===== config.mk =====
export PLATFORM = asap7
export DESIGN_NAME = counter_seq_ctrl
export DESIGN_NICKNAME = d
export VERILOG_FILES = /design/src/rtl/counter_seq_ctrl.sv
export SDC_FILE = /design/constraint.sdc
export NUM_CORES = 1
export LEC_CHECK = 0
export ABC_AREA = 0
export BUFFER_PORTS_ARGS = -buffer_cell BUFx4_ASAP7_75t_R
export CAP_MARGIN = 10
export CORE_MARGIN = 3
export CORE_UTILIZATION = 63
export CORNER = TC
export CTS_BUF_LIST = BUFx2_ASAP7_75t_R
export DETAILED_ROUTE_END_ITERATION = 10
export PLACE_DENSITY = 0.86
export SLEW_MARGIN = 20
export SYNTH_ARGS = -nofsm -noshare
export SYNTH_HDL_FRONTEND = slang
export SYNTH_SLANG_ARGS = --single-unit

===== constraint.sdc =====
# times in ps, capacitances in fF
create_clock -name clk -period 390 [get_ports clk]
set_input_delay 39 -clock clk [delete_from_list [all_inputs] [get_ports clk]]
set_output_delay 39 -clock clk [all_outputs]
set_load 2 [all_outputs]

===== src/rtl/counter_seq_ctrl.sv =====
`default_nettype none
// ============================================================================
// Module   : counter_seq_ctrl
// Purpose  : Prescaled down-counter sequencer with config handshake, run
//            control, one-shot/auto-reload, done pulse and sticky irq.
// Revision : 1.0
// ============================================================================
module counter_seq_ctrl #(
  parameter int WIDTH = 4,
  parameter int DIV_W = 4
) (
  input  logic             clk,
  input  logic             rst_n,
  input  logic             cfg_valid,
  output logic             cfg_ready,
  input  logic [WIDTH-1:0] cfg_period,
  input  logic [DIV_W-1:0] cfg_div,
  input  logic             cfg_reload,
  input  logic             start,
  input  logic             stop,
  input  logic             pause,
  input  logic             irq_clr,
  output logic [WIDTH-1:0] count,
  output logic             tick,
  output logic             busy,
  output logic             done,
  output logic             irq
);

  typedef enum logic [1:0] {
    IDLE   = 2'd0,
    RUN    = 2'd1,
    PAUSED = 2'd2
  } state_t;

  state_t           state;
  logic [DIV_W-1:0] presc;
  logic [DIV_W-1:0] div_reg;
  logic [WIDTH-1:0] period_reg;
  logic             reload_reg;

  logic             cfg_fire;
  logic             start_fire;
  logic [WIDTH-1:0] eff_period;
  logic             terminal;
  logic             done_set;

  assign cfg_ready  = (state == IDLE);
  assign busy       = (state != IDLE);
  assign cfg_fire   = cfg_valid & cfg_ready;
  // A config accepted on the start edge is used immediately.
  assign eff_period = cfg_fire ? cfg_period : period_reg;
  assign start_fire = (state == IDLE) & start & ~stop;
  assign tick       = (state == RUN) & ~pause & ~stop & (presc == div_reg);
  assign terminal   = tick & (count == WIDTH'(1));
  assign done_set   = (start_fire & (eff_period == '0)) | terminal;

  always_ff @(posedge clk or negedge rst_n) begin
    if (!rst_n) begin
      state      <= IDLE;
      count      <= '0;
      presc      <= '0;
      div_reg    <= '0;
      period_reg <= '0;
      reload_reg <= 1'b0;
      done       <= 1'b0;
    end else begin
      done <= done_set;
      if (cfg_fire) begin
        period_reg <= cfg_period;
        div_reg    <= cfg_div;
        reload_reg <= cfg_reload;
      end
      case (state)
        IDLE: begin
          if (start_fire && (eff_period != '0)) begin
            count <= eff_period;
            presc <= '0;
            state <= RUN;
          end
        end
        RUN: begin
          if (stop) begin
            count <= '0;
            presc <= '0;
            state <= IDLE;
          end else if (pause) begin
            state <= PAUSED;
          end else if (tick) begin
            presc <= '0;
            if (count > WIDTH'(1)) begin
              count <= count - WIDTH'(1);
            end else if (terminal) begin
              if (reload_reg) begin
                count <= period_reg;
              end else begin
                count <= '0;
                state <= IDLE;
              end
            end
          end else begin
            presc <= presc + DIV_W'(1);
          end
        end
        PAUSED: begin
          if (stop) begin
            count <= '0;
            presc <= '0;
            state <= IDLE;
          end else if (!pause) begin
            state <= RUN;
          end
        end
        default: state <= IDLE;
      endcase
    end
  end

  // Set has priority over a coincident clear.
  always_ff @(posedge clk or negedge rst_n) begin
    if (!rst_n) begin
      irq <= 1'b0;
    end else if (done_set) begin
      irq <= 1'b1;
    end else if (irq_clr) begin
      irq <= 1'b0;
    end
  end

endmodule
`default_nettype wire

# Word level (Yosys, flattened, before mapping)
# Cells that the tools add are included.
# op_classes
addsub	2
order_cmp	1
n_eq_ne	14
muxes	27
bitwise	11
reduce_logical	10
# op_table
operator	count
4-bit 2-to-1 mux	13
4-bit one-hot mux with 3 select lines	2
2-bit 2-to-1 mux	9
4-bit inequality test, second input constant	4
6-bit AND reduction	2
3-bit inequality test, second input constant	3
1-bit bitwise AND	8
2-bit one-hot mux with 3 select lines	1
4-bit by 1-bit adder with 4-bit output, second input constant	1
4-bit by 1-bit == test with 1-bit output, second input constant	1
4-bit == test	1
4-bit by 1-bit greater-than comparator with 1-bit output, second input constant	1
4-bit logical NOT	1
4-bit by 3-bit inequality test with 1-bit output, second input constant	1
4-bit AND reduction	1
2-bit nonzero test	2
4-bit nonzero test	1
4-bit by 1-bit subtractor with 4-bit output, second input constant	1
3-bit nonzero test	1
2-bit by 1-bit == test with 1-bit output, second input constant	1
2-bit == test, second input constant	1
2-bit logical NOT	1
1-bit 2-to-1 mux	2
2-bit by 1-bit inequality test with 1-bit output, second input constant	1
other kinds (4)	5
# totals
reg_bits	21
out_inout_bits	9

# Longest topological paths before layout
# Gate-level depths: netlist of the first run.
# logic_depth
ltp_word	11
depth_mapped	7

# Least setup slack after synthesis of the first run
# OpenSTA, ideal clock, no wires.
# synth_path
kind	register to register
from	register state[0]
to	register presc[1]
setup_ps	27.1
arrival_ps	250.5
setup_slack_ps	112.4
stages_incl_launch_ff	8
synth_period_minus_slack_ps	277.6
cell_sequence	DFFASRHQNx1 > BUFx12f > AND3x1 > NOR2x1 > OR3x1 > BUFx3 > OA211x2 > OAI22x1
# synth_between
elab_chain_len	8
# synth_lines
element	line	rtl
from (decl)	36	state_t state;
from (signal assigned)	60	state <= IDLE;
from (signal assigned)	79	state <= RUN;
from (signal assigned)	86	state <= IDLE;
2-bit by 1-bit == test with 1-bit output	54, 74	
1-bit bitwise AND (3 in series)	54	assign tick = (state == RUN) & ~pause & ~stop & (presc == div_reg);
4-bit 2-to-1 mux	89	end else if (tick) begin
4-bit 2-to-1 mux	87	end else if (pause) begin
4-bit 2-to-1 mux	83	if (stop) begin
4-bit one-hot mux with 3 select lines	74	case (state)
to (signal assigned)	102	presc <= presc + DIV_W'(1);
to (decl)	37	logic [DIV_W-1:0] presc;
# Parallel ways exist; a longest one is shown, timed or not. The select of a mux whose other input is x is not followed.
# A chain may end at the register's enable or synchronous reset.

# Worst setup path in the final report of the first run
# layout_path
from	register presc[1]
to	output port tick
# layout_between
elab_chain_len	2
# layout_lines
element	line	rtl
4-bit == test	54	
1-bit bitwise AND	54	
to (decl)	24	output logic tick,
# Every way passes these cells.

==> summary.md, run 1 <==
| Metric | Value |
|---|---|
| Avg Vias per Cell | `between 6 and 7` |
| Die Area | `approximately 140 sq um` |
| Synthesized area | `20.1 sq um` |
| Total power | `0.000386 W` |
| Startpoint Class | `flop` |
| Synth area leader | `DFFASRHQNx1` |
| First-pass GRT wire length | `656 microns` |
| Num Clock Sinks | `21` |
| Slew Limit Headroom | `a little over three fifths` |
| Count leader, synth | `DFFASRHQNx1` |
| Multi-input logic area | `10.5 sq um` |
| Initial core utilization | `about two thirds` |
| GRT overflow | `0` |
| Share of post-route cells with drive strength above 1 | `between 30% and 40%` |
| GRT Total Usage | `under 10%` |
| Seq cells post-synth | `21` |
| Leak Pwr | `16.1 nW` |
| Actual slew at the worst max-slew pin | `approximately 120 ps` |
| Sequential share of the synthesized area | `approximately 40%` |
| Status | `complete, no violations` |
| CTS clk-pin slew, worst paths | `roughly 34 ps` |
| RSZ-0062 raised after global routing | `no` |
| Synth cell types | `32` |
| DPL Wire Length | `roughly 340 microns` |
| Critical path class | `reg -> out` |
| MaxCap Viol Count | `0` |
| Routed Antenna Nets | `0` |
| Hold crit path type | `in -> async` |
| Synthesized instance count | `145` |
| CTS tree | `built` |
| Via count | `around 1,500` |
| Fillers | `between 150 and 200` |
| Clock Latency Late Sink | `approximately 47 ps` |
| Final Setup Violations | `0` |
| Avg Cell Area, Syn | `0.139 sq um` |
| Die width | `between 10 and 15 microns` |
| Data required, critical path | `351 ps` |
| Inserted Clock Buffers | `3` |
| Max Clock Skew | `3.84 ps` |
| CP arrival | `283 ps` |
| # nets final | `between 200 and 250` |
| Largest net degree at the start of global routing | `22` |
| Register area | `roughly 8 sq um` |
| DR iter-0 viols | `57` |
| Synth top area share | `39.6%` |
| Std-Cell Core Area | `30.3 sq um` |
| Number of global-route vias before repair | `around 1,400` |
| Worst-path fanout max | `5` |
| I/O pin count | `25` |
| Diodes inserted | `0` |
| GP Congestion | `between 0.4 and 0.5` |
| FFs w/ async S/R, synth | `between 90% and 100%` |
| Maximum clock insertion buffer count | `2` |
| Resize count post-CTS | `0` |
| # rows | `20` |
| # H-tree levels | `1` |
| Most area-consuming cells after synthesis | `DFFASRHQNx1, NOR2x1, AO21x1` |
| Max Slew Vio Count | `0` |
| Final Cycle Share | `between 80% and 90%` |
| DR WL/cell | `about 1.8 microns` |
| Fmax achieved | `3100 MHz` |
| TritonRoute pass-1 iters | `3` |
| Main synth FF type | `DFFASRHQNx1` |
| P&R area growth vs syn | `21.5%` |
| Max VDD drop | `roughly 0.009 V` |
| Port Buffers | `24` |
| Hold Vio Cnt, Final | `0` |
| WL final | `~410 microns` |
| Pwr/cell area | `roughly 16,000 nW/um^2` |
| Nature of the critical path endpoint | `output pin` |
| Period minus WS final | `approximately 320 ps` |
| DRC Markers | `0` |
| Synth Warn # | `1` |
| Die Height | `11.6 microns` |
| Setup_tns | `0 ps` |
| Synth cell count leaders | `DFFASRHQNx1, INVx1, NOR2x1` |
| CTS root buf | `BUFx2` |
==> critical path, cell delays in order, from the launching register on <==
cell	delay, ps
DFFASRHQNx1	85
XOR2x2	41
OR5x1	66
NOR2x1	15
BUFx4	28
==> layer usage <==
| layer | part of all wire [%] | up-vias | track usage, % | wire length, microns |
|---|---|---|---|---|
| M2 | 35 | 799 | 7.25 | 144 |
| M3 | 47 | 84 | 7.16 | 194 |
| M4 | 13 | 14 | 2.16 | 52 |
| M1 | - | 563 | - | - |
| M5 | 4.6 | 0 | 1.56 | 19 |
| M6 | 0 | 0 | 0 | 0 |
| M7 | 0 | - | 0 | 0 |
==> cells in the final DEF, fill, tap and decap left out, types with 5 or more instances in the layout <==
cell type and count:
BUFx4 24, DFFASRHQNx1 21, TIEHIx1 21, INVx1 16, NOR2x1 14, AO21x1 11, NAND2x1 8, AND2x2 7
AOI21x1 7, OR3x1 6, NAND3x1 5, XOR2x2 5, AND3x1 5, BUFx2 5
==> stage by stage <==
stage	util (%)	worst slack, ps	instance area [sq um]	hold WS (ps)	cells
6_report	80.6	67.7	24.4	6.93	230
5_1_grt	80.6	56.9	24.4	5.62	230
4_1_cts	80.6	66.8	24.4	7.11	230
3_5_place_dp	79.4	73.5	24.1	49.7	225
3_3_place_gp	79.4	79.1	24.1	49.5	225
2_1_floorplan	-	112	21.0	17.8	165
==> logic make-up (layout without fill, tap and decap cells) <==
kind of cell	after synthesis	count (layout)	share of synthesized area, %
AND/OR/NAND/NOR	61	61	29.9
AO/OA/AOI/OAI	32	32	17.6
buffers and inverters	24	49	7.90
flip-flops	21	21	39.6
XOR/XNOR	6	6	4.79
other	1	21	0.218
==> final timing paths <==
| path | startpoint | end | slack (ps) | cells after the start |
|---|---|---|---|---|
| max | presc[1]$_DFFE_PN0P_ | tick | 68 | 4 |
| min in group clk | cfg_div[0] | div_reg[0]$_DFFE_PN0P_ | 14 | 2 |
| max in group asynchronous | rst_n | count[2]$_DFFE_PN0P_ | 362 | 2 |
| min | rst_n | presc[2]$_DFFE_PN0P_ | 7 | 2 |
| max reg2reg | state[1]$_DFFE_PN0P_ | presc[3]$_DFFE_PN0P_ | 71 | 6 |
| min reg2reg | presc[2]$_DFFE_PN0P_ | presc[2]$_DFFE_PN0P_ | 66 | 1 |
==> cell type report <==
cell class / count / share of cell area [%]
timing repair buffer: 28 / 11.4
sequential: 21 / 32.6
inverter: 17 / 3.28
multi-input combinational: 99 / 43.0
tap: 40 / 4.77
clock buffer: 4 / 1.19
tie: 21 / 3.76
==> what timing repair did <==
| action | 4_1_cts | 5_1_grt |
|---|---|---|
| setup buffers | 0 | 0 |
| hold buffers | 1 | 0 |
| hold endpoints to repair | 21 | 0 |
==> power by group <==
| part | switching, W | leakage (nW) | internal, W |
|---|---|---|---|
| combinational | 0.000109 | 12.3 | 0.000113 |
| clock | 0.0000190 | 0.273 | 0.0000105 |
| sequential | 0.0000380 | 3.51 | 0.0000966 |
| total | 0.000166 | 16.1 | 0.000220 |
Power figures use the tool's default switching activity.
==> run 2, diff against run 1 <==
--- a/config.mk
+++ b/config.mk
@@ -9,11 +9,11 @@
 export BUFFER_PORTS_ARGS = -buffer_cell BUFx4_ASAP7_75t_R
 export CAP_MARGIN = 10
 export CORE_MARGIN = 3
-export CORE_UTILIZATION = 63
+export CORE_UTILIZATION = 53
 export CORNER = TC
 export CTS_BUF_LIST = BUFx2_ASAP7_75t_R
 export DETAILED_ROUTE_END_ITERATION = 10
-export PLACE_DENSITY = 0.86
+export PLACE_DENSITY = 0.77
 export SLEW_MARGIN = 20
 export SYNTH_ARGS = -nofsm -noshare
 export SYNTH_HDL_FRONTEND = slang
==> constraint.sdc (replaced) <==
# times in ps, capacitances in fF
create_clock -name clk -period 290 [get_ports clk]
set_input_delay 29 -clock clk [delete_from_list [all_inputs] [get_ports clk]]
set_output_delay 29 -clock clk [all_outputs]
set_load 2 [all_outputs]
==> summary.md, run 2 (synthesized netlist as in run 1, its figures left out) <==
| Metric | Value |
|---|---|
| WL final | `433 microns (+5.4%)` |
| Share of post-route cells with drive strength above 1 | `37.5% (+6.4 points)` |
| Die Height | `12.2 microns (+4.4%)` |
| Worst-path fanout max | `2 (-3)` |
| Pwr/cell area | `21,200 nW/um^2 (+34%)` |
| Max Slew Vio Count | `0 (unchanged)` |
| Fillers | `183 (+17%)` |
| Data required, critical path | `261 ps (-90 ps)` |
| Max VDD drop | `0.00610 V (-33%)` |
| Slew Limit Headroom | `71.5% (+9.0 points)` |
| Die width | `12.2 microns (+4.4%)` |
| CTS tree | `built` |
| GP Congestion | `0.500 (+0.54%)` |
| Number of global-route vias before repair | `1,446 (+3.4%)` |
| First-pass GRT wire length | `697 microns (+6.3%)` |
| GRT overflow | `0 (unchanged)` |
| Leak Pwr | `18.3 nW (+14%)` |
| Nature of the critical path endpoint | `output pin` |
| Largest net degree at the start of global routing | `22 (unchanged)` |
| Actual slew at the worst max-slew pin | `91.2 ps (-28.9 ps)` |
| Std-Cell Core Area | `34.6 sq um (+14%)` |
| Hold endpoint | `state[1]$_DFFE_PN0P_` |
| Total power | `0.000552 W (+43%)` |
| # nets final | `225 (+8.7%)` |
| Reg2reg end | `count[0]$_DFFE_PN0P_` |
| Final Cycle Share | `between 90% and 100%` |
| Via count | `1,492 (+2.2%)` |
| # rows | `21 (+5.0%)` |
| Period minus WS final | `278 ps` |
| CTS clk-pin slew, worst paths | `37 ps (+3 ps)` |
| Die Area | `148 sq um (+8.9%)` |
| Diodes inserted | `0 (unchanged)` |
| DRC Markers | `0 (unchanged)` |
| Worst hold stages | `2` |
| Clock Latency Late Sink | `48 ps (about the same)` |
| Fmax achieved | `3600 MHz` |
| Worst r2r src | `presc[3]$_DFFE_PN0P_` |
| DPL Wire Length | `346 microns (+0.29%)` |
| Critical path class | `reg -> out` |
| RSZ-0062 raised after global routing | `no` |
| Max Clock Skew | `4.31 ps (+0.473 ps)` |
| P&R area growth vs syn | `29.5%` |
| Port Buffers | `24 (unchanged)` |
| Worst reg-to-reg setup slack | `13 ps (-59 ps)` |
| Avg Vias per Cell | `5.97 (-6.0%)` |
| Status | `complete, no violations` |
| CTS root buf | `BUFx2` |
| TritonRoute pass-1 iters | `2 (-1)` |
| Final Setup Violations | `0 (unchanged)` |
| R2R cell count | `6 (unchanged)` |
| Worst Hold Launch | `pause` |
| Setup_tns | `0 ps (unchanged)` |
| I/O pin count | `25 (unchanged)` |
| Initial core utilization | `58.1% (-8.2 points)` |
| Startpoint Class | `flop` |
| Hold Vio Cnt, Final | `0 (unchanged)` |
| CP arrival | `249 ps (-34 ps)` |
| Maximum clock insertion buffer count | `2 (unchanged)` |
| Leading cell type in the layout, fill and taps excluded | `BUFx4` |
| Routed Antenna Nets | `0 (unchanged)` |
| # H-tree levels | `1 (unchanged)` |
| Hold crit path type | `in -> reg` |
| Num Clock Sinks | `21 (unchanged)` |
| Commonest cells after routing, fill and taps aside | `BUFx4, DFFASRHQNx1, TIEHIx1` |
| DR iter-0 viols | `19 (-67%)` |
| DR WL/cell | `1.73 microns (-3.1%)` |
| Inserted Clock Buffers | `3 (unchanged)` |
| GRT Total Usage | `3.58% (-0.12 points)` |
| MaxCap Viol Count | `0 (unchanged)` |
run 2: through the flow:
| step | instance area, sq um | hold WS [ps] | util (%) | std cells | setup slack, ps |
|---|---|---|---|---|---|
| final | 26.0 | 4.13 | 75.3 | 250 | 12.0 |
| after global routing | 26.0 | 2.11 | 75.3 | 250 | 3.75 |
| after CTS | 25.7 | 0.400 | 74.3 | 246 | 4.83 |
| after detailed placement | 24.6 | 40.2 | 71.0 | 232 | 13.5 |
| after global placement | 24.6 | 40.2 | 71.0 | 232 | 18.5 |
| after floorplan | 21.0 | 7.84 | - | 165 | 12.4 |
run 2: power breakdown:
part / total (W) / leakage (nW) / switching, W / internal [W]
combinational: 0.000348 / 14.5 / 0.000169 / 0.000179
clock: 0.0000383 / 0.256 / 0.0000266 / 0.0000117
sequential: 0.000165 / 3.51 / 0.0000354 / 0.000130
run 2: how the worst max path moves through the flow:
stage | end | startpoint | cells past startpoint
after detailed placement | count[0]$_DFFE_PN0P_ | presc[0]$_DFFE_PN0P_ | 5
after floorplan | presc[1]$_DFFE_PN0P_ | state[0]$_DFFE_PN0P_ | 7
after CTS | tick | state[0]$_DFFE_PN0P_ | 5
after global placement | count[0]$_DFFE_PN0P_ | presc[0]$_DFFE_PN0P_ | 5
after global routing | tick | presc[3]$_DFFE_PN0P_ | 4
final | tick | presc[3]$_DFFE_PN0P_ | 4
run 2: timing repair:
item,CTS,global route
pin swaps,1,0
gates resized for setup,0,1
endpoints found under the setup margin,1,1
hold endpoints to repair,21,4
cloned,0,0
hold buffers,2,4
setup buffers,8,0
run 2: worst max-delay path, stage by stage, from the launching register on:
cell	delay, ps
DFFASRHQNx1	72
XOR2x2	34
OR5x1	54
NOR2x1	13
BUFx4	27
run 2: routing by layer:
layer	wire length [microns]	GRT usage (%)	share of wire, %	vias up
M3	199	6.67	46	90
M5	25	1.57	5.8	0
M7	0	0	0	-
M6	0	0	0	0
M4	46	1.55	11	14
M1	-	-	-	599
M2	161	7.74	37	789
run 2: final cells by class:
type | count | area (sq um) | area share [%]
clock buffer | 3 | 0.219 | 0.840
clock inverter | 1 | 0.0583 | 0.224
inverter | 17 | 0.802 | 3.08
multi-input combinational | 99 | 10.6 | 40.6
sequential | 21 | 7.96 | 30.6
tap | 42 | 1.22 | 4.70
tie | 21 | 0.919 | 3.53
timing repair buffer | 46 | 4.29 | 16.5
